$ cat src/rtl/mem_access_unit.sv
// mem_access_unit: MEM-stage load/store engine. Turns the held EX/MEM
// control/data into a valid/ready memory request, waits for load data,
// formats it, and stalls the front of the pipeline while an access is open.
// Non-memory instructions pass straight through to the write-back registers.
module mem_access_unit #(
    parameter int unsigned TIMEOUT = 255
) (
    input  logic        clk,
    input  logic        rst,
    input  logic        RegWrite_in,
    input  logic        MemtoReg_in,
    input  logic        MemRead_in,
    input  logic        MemWrite_in,
    input  logic [31:0] alu_result_in,
    input  logic [31:0] rs2_data_in,
    input  logic [4:0]  rd_in,
    input  logic [2:0]  funct3_in,
    output logic        stall,
    output logic        req_valid,
    output logic        req_we,
    output logic [31:0] req_addr,
    output logic [31:0] req_wdata,
    output logic [3:0]  req_be,
    input  logic        req_ready,
    input  logic        rsp_valid,
    input  logic [31:0] rsp_rdata,
    output logic        wb_RegWrite,
    output logic        wb_MemtoReg,
    output logic [4:0]  wb_rd,
    output logic [31:0] wb_data,
    output logic        fault
);

    typedef enum logic [1:0] {IDLE, REQ, WAIT, DONE} state_t;

    // A limit of zero disables the response timeout.
    localparam logic [15:0] TO_LIM = 16'(TIMEOUT);

    state_t      state, state_nxt;
    logic [15:0] wait_cnt;
    logic        failed;
    logic [31:0] load_buf;
    logic        mem_op;
    logic        is_write;
    logic        bad;
    logic        timeout_hit;

    // Illegal size/sign encodings and misaligned addresses; bytes never misalign.
    function automatic logic access_bad(input logic [2:0] f3, input logic wr,
                                        input logic [1:0] off);
        logic b;
        case (f3)
            3'b000:  b = 1'b0;
            3'b001:  b = off[0];
            3'b010:  b = (off != 2'b00);
            3'b100:  b = wr;
            3'b101:  b = wr | off[0];
            default: b = 1'b1;
        endcase
        return b;
    endfunction

    // Pick the addressed lane out of the load word and extend it.
    function automatic logic [31:0] fmt_load(input logic [2:0] f3, input logic [1:0] off,
                                             input logic [31:0] word);
        logic [31:0]        lane;
        logic signed [7:0]  b8;
        logic signed [15:0] h16;
        logic [31:0]        r;
        lane = word >> {off, 3'b000};
        b8   = lane[7:0];
        h16  = lane[15:0];
        case (f3)
            3'b000:  r = 32'(b8);
            3'b001:  r = 32'(h16);
            3'b100:  r = {24'd0, lane[7:0]};
            3'b101:  r = {16'd0, lane[15:0]};
            default: r = word;
        endcase
        return r;
    endfunction

    // Both MemRead and MemWrite set is treated as a read.
    assign mem_op      = MemRead_in | MemWrite_in;
    assign is_write    = MemWrite_in & ~MemRead_in;
    assign bad         = mem_op & access_bad(funct3_in, is_write, alu_result_in[1:0]);
    assign timeout_hit = (TO_LIM != 16'd0) && ((wait_cnt + 16'd1) == TO_LIM);

    // Hold the pipeline while an access is accepted but not yet finished.
    assign stall = rst & (((state == IDLE) & mem_op & ~bad) | (state == REQ) | (state == WAIT));

    // State register.
    always_ff @(posedge clk or negedge rst) begin
        if (!rst) state <= IDLE;
        else      state <= state_nxt;
    end

    // Next-state decision.
    always_comb begin
        state_nxt = state;
        case (state)
            IDLE:    if (mem_op && !bad) state_nxt = REQ;
            REQ:     if (req_ready) state_nxt = is_write ? DONE : WAIT;
            WAIT:    if (rsp_valid || timeout_hit) state_nxt = DONE;
            DONE:    state_nxt = IDLE;
            default: state_nxt = IDLE;
        endcase
    end

    // Request fields, driven only in REQ and stable because EX/MEM is held.
    always_comb begin
        req_valid = 1'b0;
        req_we    = 1'b0;
        req_addr  = 32'd0;
        req_wdata = 32'd0;
        req_be    = 4'b0000;
        if (state == REQ) begin
            req_valid = 1'b1;
            req_addr  = {alu_result_in[31:2], 2'b00};
            req_be    = 4'b1111;
            if (is_write) begin
                req_we = 1'b1;
                case (funct3_in[1:0])
                    2'b00: begin
                        req_be    = 4'b0001 << alu_result_in[1:0];
                        req_wdata = {4{rs2_data_in[7:0]}};
                    end
                    2'b01: begin
                        req_be    = alu_result_in[1] ? 4'b1100 : 4'b0011;
                        req_wdata = {2{rs2_data_in[15:0]}};
                    end
                    default: begin
                        req_be    = 4'b1111;
                        req_wdata = rs2_data_in;
                    end
                endcase
            end
        end
    end

    // Timeout counter, failure flag, fault pulse and load capture.
    always_ff @(posedge clk or negedge rst) begin
        if (!rst) begin
            wait_cnt <= 16'd0;
            failed   <= 1'b0;
            fault    <= 1'b0;
            load_buf <= 32'd0;
        end else begin
            fault <= 1'b0;
            case (state)
                IDLE: begin
                    failed <= 1'b0;
                    if (bad) fault <= 1'b1;
                end
                REQ: if (req_ready) wait_cnt <= 16'd0;
                WAIT: begin
                    if (rsp_valid) begin
                        load_buf <= fmt_load(funct3_in, alu_result_in[1:0], rsp_rdata);
                    end else if (timeout_hit) begin
                        fault  <= 1'b1;
                        failed <= 1'b1;
                    end else begin
                        wait_cnt <= wait_cnt + 16'd1;
                    end
                end
                default: ;
            endcase
        end
    end

    // Write-back registers: pass-through, bubbles while busy, load result in DONE.
    always_ff @(posedge clk or negedge rst) begin
        if (!rst) begin
            wb_RegWrite <= 1'b0;
            wb_MemtoReg <= 1'b0;
            wb_rd       <= 5'd0;
            wb_data     <= 32'd0;
        end else begin
            case (state)
                IDLE: begin
                    if (!mem_op) begin
                        wb_RegWrite <= RegWrite_in;
                        wb_MemtoReg <= MemtoReg_in;
                        wb_rd       <= rd_in;
                        wb_data     <= alu_result_in;
                    end else begin
                        wb_RegWrite <= 1'b0;
                    end
                end
                DONE: begin
                    if (MemRead_in && !failed) begin
                        wb_RegWrite <= RegWrite_in;
                        wb_MemtoReg <= MemtoReg_in;
                        wb_rd       <= rd_in;
                        wb_data     <= load_buf;
                    end else begin
                        wb_RegWrite <= 1'b0;
                        wb_data     <= 32'd0;
                    end
                end
                default: wb_RegWrite <= 1'b0;
            endcase
        end
    end

endmodule

$ cat config.mk
export PLATFORM = asap7
export DESIGN_NAME = mem_access_unit
export DESIGN_NICKNAME = d
export VERILOG_FILES = /design/src/rtl/mem_access_unit.sv
export SDC_FILE = /design/constraint.sdc
export NUM_CORES = 1
export LEC_CHECK = 0
export ABC_AREA = 1
export BUFFER_PORTS_ARGS = -buffer_cell BUFx4_ASAP7_75t_R
export CAP_MARGIN = 20
export CORE_MARGIN = 2
export CORE_UTILIZATION = 59
export CORNER = TC
export CTS_CLUSTER_SIZE = 25
export DETAILED_ROUTE_END_ITERATION = 7
export PLACE_DENSITY_LB_ADDON = 0.25
export SYNTH_ARGS = -nofsm -noshare
export SYNTH_HDL_FRONTEND = slang
export SYNTH_SLANG_ARGS = --single-unit
$ cat constraint.sdc
# times in ps, capacitances in fF
create_clock -name clk -period 1092 [get_ports clk]
set_input_delay 109.2 -clock clk [delete_from_list [all_inputs] [get_ports clk]]
set_output_delay 109.2 -clock clk [all_outputs]
set_load 2 [all_outputs]
==> run_results.csv, run 1 <==
group,metric,value,unit
global_route,grtUsageTotal,10.90,%
route,firstDrtPassIters,6,
critical_path,path_max_fanout,35,
final_layout,final_cells,1177,
sta,skew,5.196,ps
clock_tree,cts_sinks,91,
place,dp_cells,1161,
route,vias,8406,
clock_tree,clockBufferDepth,2,
route,via_per_inst,7.142,
clock_tree,cts_buffers,9,
global_route,overflow,0,
route,drc,0,
sta,finalHoldViolCount,0,
run,maxCapViolations,0,
final_layout,layout-drive-gt1-share,34.26,%
synthesis,ys_warn_count,1,
synthesis,syn_inst,806,
status,outcome,"complete, no violations",
synthesis,avgSynthCellArea,0.1256,um^2
power,vdd_ir_drop_max,0.001451,V
hold_path,hold_class,"input pin to asynchronous set/reset pin",
final_layout,final_util,77.99,%
final_layout,final_cell_mix,"BUFx4, INVx1, DFFASRHQNx1, TIEHIx1, NOR2x1",
sta,fin_tns_setup,0,ps
sta,worst_slack,399.7,ps
final_layout,syn_to_final_growth,27.18,%
sta,rsz0062_at_grt,"false",
floorplanning,initial_utilization,61.32,%
final_layout,layout_commonest_cell,"BUFx4",
sta,fin_crit,692.3,ps
synthesis,synth-seq-cells,91,
critical_path,cp-end-kind,"flip-flop",
place,dp_hpwl,2152,um
clock_tree,clock_latency,67,ps
sta,timing.hold.ws,43.61,ps
clock_tree,cts_root_buf,"BUFx4",
synthesis,synth_xor_area_share,0.1584,%
critical_path,r2r_start,"state[1]",
critical_path,r2r.worst_path.cells,9,
route,m4_length,499,um
critical_path,critical_path_class,"flip-flop to flip-flop",
synthesis,synth_flop_cell,"DFFASRHQNx1",
floorplanning,rows,47,
final_layout,diodes,0,
sta,slew_violations,0,
critical_path,r2r_setup_slack,400,ps
route,drt_iter0_drc,360,
power,power_density,4265,mW/mm^2
synthesis,synth_top_area_share,34.06,%
place,dpl-instance-area,126.7,um^2
synthesis,yosys.area_share.adder,0,%
critical_path,cp.required,1153,ps
sta,max_slew_margin,18.56,%
synthesis,yosysSeqAreaShare,34.06,%
clock_tree,ctsHoldBuffers,0,
floorplanning,die_h,17.10,um
route,wl_m2,856,um
route,antenna_left,0,
route,wl_m3,1181,um
synthesis,async_reset_ff_share,100.0,%
clock_tree,path_clk_slew,30,ps
global_route,grt_pass1_wl,4145,um
clock_tree,postCtsSetupRepairBufs,0,
clock_tree,cts_resized,0,
sta,fmax,1445,MHz
synthesis,synth_compound_area_share,30.42,%
critical_path,start_kind,"flip-flop",
place,dpl_worst_slack,405.5,ps
sta,setup_viol,0,
floorplanning,io_pins,223,
route,drt-total-wl,2676,um
final_layout,finish.instance_area,128.8,um^2
place,portBuffers,220,
power,cellLeakagePower,101.1,nW
floorplanning,core_area,165.1,um^2
final_layout,final_nets,1190,
global_route,grt_max_degree,65,
critical_path,arrival,753,ps
synthesis,syn-cell-area,101.3,um^2
sta,fin_crit_sh,63.39,%
global_route,grt_pass1_vias,7387,
sta,worst_pin_slew,260.6,ps
synthesis,yosysUniqueCellTypes,32,
clock_tree,cts_tree,"done",
power,power,0.5494,mW
synthesis,yosysTopAreaCell,"DFFASRHQNx1",
place,gp_congestion,0.6013,
floorplanning,die-width,17.10,um
floorplanning,die_area,292.4,um^2
synthesis,synth_comb_area_leader,"compound AO/OA/AOI/OAI gates",
clock_tree,htreeDepth,3,
synthesis,yosys.area_share.simple,25.50,%
synthesis,ys_top_cells_by_area,"DFFASRHQNx1, AOI21x1, OAI21x1",
route,wire_per_inst,2.274,um
critical_path,reg2reg_to,"wait_cnt[6]",
state kept, by name, indices dropped and copies added, names as in the netlist:
name         count
load_buf        32
wb_rd            5
failed           1
wb_MemtoReg      1
wb_data         32
fault            1
wait_cnt        16
wb_RegWrite      1
state            2
cells by family (layout without fill, tap and decap cells):
logic type | after synthesis | in the layout
compound gates | 266 | 266
xor+xnor | 1 | 1
buf+inv | 181 | 367
flops | 91 | 91
other cells | 2 | 93
simple gates | 265 | 265
critical path, cell delays in order (launching register included):
cell and delay (ps):
DFFASRHQNx1 149, INVx1 61, AND3x1 36, BUFx3 58, INVx2 95, NAND2x2 97
AOI21x1 84, BUFx3 57, NAND2x1 21, NAND2x1 11
layout make-up:
type	instances	area, um^2
timing repair buffer	227	23.18
clock inverter	6	0.9623
tie	93	4.068
fill	861	36.35
tap	94	2.741
multi-input combinational	532	56.79
clock buffer	10	1.123
inverter	124	5.438
sequential	91	34.50
synthesized netlist by cell type, drive strengths merged, types with 2 or more instances:
library cell / n
INV: 124
DFFASRHQN: 91
NAND2: 82
NOR2: 71
AOI21: 61
BUF: 57
AND3: 52
OA21: 52
OAI21: 49
AND2: 45
AO21: 39
AO221: 34
AO22: 15
AOI22: 12
NOR3: 8
NAND3: 4
OAI22: 2
metal layers:
| metal | up-vias | share of wire [%] | global-route usage [%] |
|---|---|---|---|
| M7 | - | 0 | 0 |
| M1 | 3122 | - | - |
| M4 | 149 | 19 | 6.398 |
| M3 | 806 | 44 | 19.83 |
| M5 | 2 | 5.0 | 3.628 |
| M6 | 0 | 0.11 | 0 |
| M2 | 4327 | 32 | 23.88 |
worst max path at each step:
stage	slack (ps)	cells past startpoint	from	endpoint
final	400	9	state[1]	wait_cnt[6]
after global routing	373	9	state[1]	wait_cnt[6]
after CTS	400	9	state[1]	wait_cnt[6]
after detailed placement	405	9	state[1]	wait_cnt[6]
after global placement	415	9	state[1]	wait_cnt[6]
after floorplan	691	6	MemWrite_in	req_wdata[13]
where the power goes:
part	total [mW]	internal [mW]	leakage [nW]	switching [mW]
sequential	0.176	0.153	16.0	0.0233
combinational	0.315	0.147	83.1	0.168
clock	0.0584	0.0218	2.02	0.0366
(Power assumes the default switching activity.)
==> inputs of run 2 (changes only) <==
--- a/config.mk
+++ b/config.mk
@@ -9,7 +9,7 @@
 export BUFFER_PORTS_ARGS = -buffer_cell BUFx4_ASAP7_75t_R
 export CAP_MARGIN = 20
 export CORE_MARGIN = 2
-export CORE_UTILIZATION = 59
+export CORE_UTILIZATION = 49
 export CORNER = TC
 export CTS_CLUSTER_SIZE = 25
 export DETAILED_ROUTE_END_ITERATION = 7
==> constraint.sdc (replaced) <==
# times in ps, capacitances in fF
create_clock -name clk -period 580 [get_ports clk]
set_input_delay 58 -clock clk [delete_from_list [all_inputs] [get_ports clk]]
set_output_delay 58 -clock clk [all_outputs]
set_load 2 [all_outputs]
==> run 2 against run 1 <==
Net effect:
- non-clock buffer count is 8 higher
- sequential power up 85%
- count of clock-buffer cells in the layout unchanged
- critical endpoint is now req_wdata[30]
- final area increased by 0.67%
- cell count increased by 1.5%
==> run_results.csv, run 2 (synthesis results as in run 1) <==
group,metric,value,unit
route,antenna_left,0,
route,drt-total-wl,2787,um
final_layout,final_cell_mix,"BUFx4, INVx1, DFFASRHQNx1, TIEHIx1, NOR2x1",
clock_tree,cts_buffers,9,
floorplanning,die-width,18.38,um
final_layout,finish.instance_area,129.7,um^2
global_route,grt_pass1_vias,7480,
place,dpl-instance-area,127.8,um^2
clock_tree,ctsHoldBuffers,1,
sta,worst_pin_slew,242.0,ps
clock_tree,cts_sinks,91,
final_layout,layout_commonest_cell,"BUFx4",
critical_path,crit_slowest_cell,"DFFASRHQNx1",
final_layout,layout-drive-gt1-share,34.74,%
critical_path,r2r_start,"state[1]",
sta,fmax,1830,MHz
floorplanning,core_area,200.9,um^2
power,cellLeakagePower,102.3,nW
place,portBuffers,220,
critical_path,r2r.worst_path.cells,8,
run,maxCapViolations,0,
sta,rsz0062_at_grt,"false",
global_route,grt_max_degree,72,
hold_path,hold_class,"input pin to asynchronous set/reset pin",
floorplanning,initial_utilization,50.41,%
floorplanning,io_pins,223,
final_layout,fillCellCount,1167,
clock_tree,postCtsSetupRepairBufs,0,
sta,max_slew_margin,24.38,%
power,power_density,8037,mW/mm^2
place,dp_cells,1178,
clock_tree,cts_tree,"done",
clock_tree,clock_latency,68,ps
global_route,grt_pass1_wl,4244,um
critical_path,path_max_fanout,16,
final_layout,ff_latch_area,34.50,um^2
critical_path,crit_buf_inv,3,
route,vias,8320,
global_route,grtUsageTotal,9.771,%
floorplanning,die_h,18.38,um
critical_path,path_depth,6,
sta,finalHoldViolCount,0,
critical_path,start_kind,"flip-flop",
floorplanning,die_area,337.7,um^2
final_layout,diodes,0,
critical_path,crit_start,"state[1]",
critical_path,critical_path_class,"flip-flop to primary output",
sta,fin_crit_sh,94.20,%
final_layout,multi_input_area,56.79,um^2
route,wire_per_inst,2.332,um
route,drc,0,
place,dp_hpwl,2232,um
critical_path,crit_family,"buffers and inverters",
critical_path,cpPeakStageDelay,103,ps
sta,fin_crit,546.3,ps
global_route,overflow,0,
critical_path,cp-endpoint,"req_wdata[30]",
power,vdd_ir_drop_max,0.002586,V
critical_path,r2r_setup_slack,136,ps
critical_path,reg2reg_to,"wait_cnt[2]",
sta,setup_viol,0,
clock_tree,path_clk_slew,32,ps
critical_path,cp_common_cell,"INVx1",
route,firstDrtPassIters,6,
route,via_per_inst,6.962,
clock_tree,cts_resized,0,
final_layout,final_cells,1195,
route,drt_iter0_drc,254,
final_layout,reg_top3,"load_buf: 32 flops, wb_data: 32 flops, wait_cnt: 16 flops",
critical_path,critical_path.cell_chain,"INVx1 -> NOR2x1 -> AND2x2 -> INVx1 -> AOI21x1 -> BUFx4",
sta,fin_tns_setup,0,ps
clock_tree,htreeDepth,3,
floorplanning,rows,52,
place,gp_congestion,0.5825,
sta,skew,5.399,ps
clock_tree,clockBufferDepth,2,
final_layout,syn_to_final_growth,28.03,%
final_layout,final_nets,1198,
sta,slew_violations,0,
critical_path,cp.required,522,ps
critical_path,arrival,488,ps
status,outcome,"complete, no violations",
clock_tree,cts_root_buf,"BUFx4",
critical_path,cp-end-kind,"primary output",
[run 2: final cells by class]
type | count | share of cell area [%]
Tie cell | 93 | 3.137
Multi-Input combinational cell | 532 | 43.80
Inverter | 124 | 4.194
Tap cell | 104 | 2.339
Clock inverter | 6 | 0.6185
Clock buffer | 10 | 0.7646
Timing Repair Buffer | 235 | 18.54
Sequential cell | 91 | 26.61
[run 2: power by group]
part / total, mW / internal (mW) / switching, mW
clock network: 0.108 / 0.0362 / 0.0718
logic: 0.608 / 0.284 / 0.323
registers: 0.326 / 0.288 / 0.0388
total: 1.04 / 0.608 / 0.434
[run 2: layer usage]
| metal | routed length [um] | global-route usage [%] |
|---|---|---|
| M5 | 173 | 4.147 |
| M2 | 1001 | 21.81 |
| M3 | 1178 | 17.06 |
| M7 | 0 | 0 |
| M4 | 433 | 5.450 |
| M6 | 0 | 0 |
[run 2: worst min-delay path by stage]
stage                      startpoint     endpoint  slack, ps  cells past startpoint
after detailed placement  load_buf[1]  load_buf[1]         58                      1
after floorplan                   rst       failed         37                      0
after CTS                         rst  wait_cnt[7]          5                      2
after global routing              rst  wait_cnt[5]          3                      2
final                             rst  wait_cnt[7]          6                      2
after global placement    load_buf[1]  load_buf[1]         58                      1
[run 2: per-stage QoR]
stage | hold WS, ps | util, % | setup WS, ps | total power, mW
floorplan | 36.84 | - | 204.3 | 0.7536
detailed placement | 58.23 | 63.61 | 112.5 | 0.9439
global placement | 57.72 | 63.40 | 120.0 | 0.9320
CTS | 5.494 | 64.54 | 32.91 | 1.048
finish | 6.273 | 64.54 | 33.67 | 1.042
global route | 3.133 | 64.54 | 10.79 | 1.083
==> inputs of run 3 (changes only) <==
==> constraint.sdc (replaced) <==
# times in ps, capacitances in fF
create_clock -name clk -period 580 [get_ports clk]
set_input_delay 29 -clock clk [delete_from_list [all_inputs] [get_ports clk]]
set_output_delay 29 -clock clk [all_outputs]
set_load 2 [all_outputs]
==> run 3 against run 2 <==
Net effect:
- clock power is essentially flat
- sequential share of layout area shrank 0.73 points
- sequential power is essentially flat
- non-clock buffer count grew 50
- via count grew 3.7%
- critical path type unchanged
- count of clock-buffer cells in the layout is the same
==> run_results.csv, run 3 (synthesis results as in run 1) <==
group,metric,value,unit
status,outcome,"complete, no violations",
route,vias,8626,
place,dp_hpwl,2190,um
floorplanning,rows,52,
critical_path,arrival,447,ps
clock_tree,cts_tree,"done",
clock_tree,cts_buffers,9,
hold_path,hp-start,"rsp_rdata[0]",
route,m4_length,451,um
clock_tree,path_clk_slew,30,ps
global_route,top_usage_layer,"M2",
sta,fmax,2100,MHz
clock_tree,clock_latency,68,ps
critical_path,crit_slowest_cell,"INVx1",
global_route,grt_pass1_vias,7647,
place,portBuffers,220,
place,gp_congestion,0.5805,
global_route,grt_pass1_wl,4245,um
clock_tree,clockBufferDepth,2,
power,vdd_ir_drop_max,0.002538,V
critical_path,r2r.worst_path.cells,7,
route,drt_iter0_drc,188,
critical_path,cpPeakStageDelay,93,ps
place,dpl_worst_slack,124.8,ps
global_route,m2_usage,22.00,%
critical_path,path_max_fanout,16,
sta,fin_tns_setup,0,ps
final_layout,layout-drive-gt1-share,37.60,%
critical_path,r2r_setup_slack,121,ps
floorplanning,initial_utilization,50.41,%
power,power_density,7869,mW/mm^2
floorplanning,die_area,337.7,um^2
route,wl_m2,987,um
critical_path,reg2reg_to,"wait_cnt[5]",
sta,worst_pin_slew,232.1,ps
global_route,grt_use_m3,17.28,%
critical_path,start_kind,"flip-flop",
floorplanning,core_area,200.9,um^2
clock_tree,htreeDepth,3,
sta,skew,5.076,ps
final_layout,layout_commonest_cell,"BUFx4",
clock_tree,postCtsSetupRepairBufs,0,
final_layout,final_cell_mix,"BUFx4, INVx1, DFFASRHQNx1, TIEHIx1, NOR2x1",
route,drt-total-wl,2785,um
route,via_per_inst,6.929,
final_layout,reg_top3,"load_buf: 32 flops, wb_data: 32 flops, wait_cnt: 16 flops",
final_layout,diodes,0,
route,drc,0,
floorplanning,die_h,18.38,um
clock_tree,ctsHoldBuffers,44,
global_route,grtUsageTotal,9.690,%
route,antenna_left,0,
sta,setup_viol,0,
critical_path,critical_path_class,"flip-flop to primary output",
critical_path,critical_path.cell_chain,"NOR2x1 -> AND2x2 -> INVx1 -> AOI21x1 -> BUFx4",
place,dp_cells,1175,
sta,slew_violations,0,
floorplanning,die-width,18.38,um
sta,max_slew_margin,27.46,%
sta,finalHoldViolCount,0,
hold_path,hold_class,"input pin to flip-flop",
final_layout,final_util,66.36,%
global_route,use_m4,5.599,%
global_route,grt_max_degree,76,
sta,rsz0062_at_grt,"false",
sta,fin_crit,476.2,ps
critical_path,r2r_start,"state[0]",
sta,fin_crit_sh,82.11,%
final_layout,final_nets,1248,
sta,timing.hold.ws,3.222,ps
hold_path,min_to,"load_buf[0]",
power,cellLeakagePower,105.2,nW
route,wire_per_inst,2.237,um
sta,worst_slack,103.8,ps
hold_path,hold_path_depth,4,
run,maxCapViolations,0,
clock_tree,cts_resized,0,
route,wl_m3,1212,um
critical_path,cp.required,551,ps
final_layout,final_cells,1245,
global_route,overflow,0,
clock_tree,cts_sinks,91,
floorplanning,io_pins,223,
final_layout,syn_to_final_growth,31.66,%
route,firstDrtPassIters,4,
critical_path,cp-end-kind,"primary output",
clock_tree,cts_root_buf,"BUFx4",
[run 3: cell types whose count changed in the layout (fill, tap and decap cells not counted), sizes merged]
cell     before  now
BUF         245  295
INV         129  128
CKINVDC       1    2
[run 3: area by class of cell]
type,count,area (um^2)
clock inverters,6,0.9914
inverters,124,5.438
well taps,104,3.033
repair buffers,285,27.53
multi-input cells,532,56.79
fillers,1120,67.58
flip-flops and latches,91,34.50
tie cells,93,4.068
clock buffers,10,0.9914
[run 3: where the power goes]
group / switching [mW] / internal [mW] / total (mW)
clock network: 0.0708 / 0.0359 / 0.107
registers: 0.0365 / 0.288 / 0.324
logic: 0.329 / 0.290 / 0.618
[run 3: routing by layer]
metal,share of wire [%],up-vias
M2,35,4558
M5,4.8,4
M3,44,709
M6,0,0
M7,0,-
M4,16,117
M1,-,3238
[run 3: worst max path at each step]
| stage | start | endpoint | cells after the start | slack (ps) |
|---|---|---|---|---|
| final | state[0] | req_wdata[12] | 5 | 104 |
| after floorplan | wait_cnt[4] | wait_cnt[0] | 12 | 204 |
| after global routing | state[0] | req_wdata[8] | 5 | 83 |
| after global placement | state[0] | wait_cnt[3] | 7 | 130 |
| after detailed placement | state[0] | wait_cnt[5] | 7 | 125 |
| after CTS | state[0] | req_wdata[13] | 5 | 104 |
[run 3: through the flow]
stage          total power, mW  cell area, um^2
2_1_floorplan           0.7536            105.3
3_3_place_gp            0.9300            127.2
3_5_place_dp            0.9357            127.4
4_1_cts                  1.051            132.6
5_1_grt                  1.088            133.3
6_report                 1.049            133.3
[run 3: critical path, delay by kind of cell (launching register included)]
family                 cells  cell delay (ps)
AND/OR/NAND/NOR            2              127
buffers and inverters      2              130
AO/OA/AOI/OAI              1               27
flip-flops                 1               90
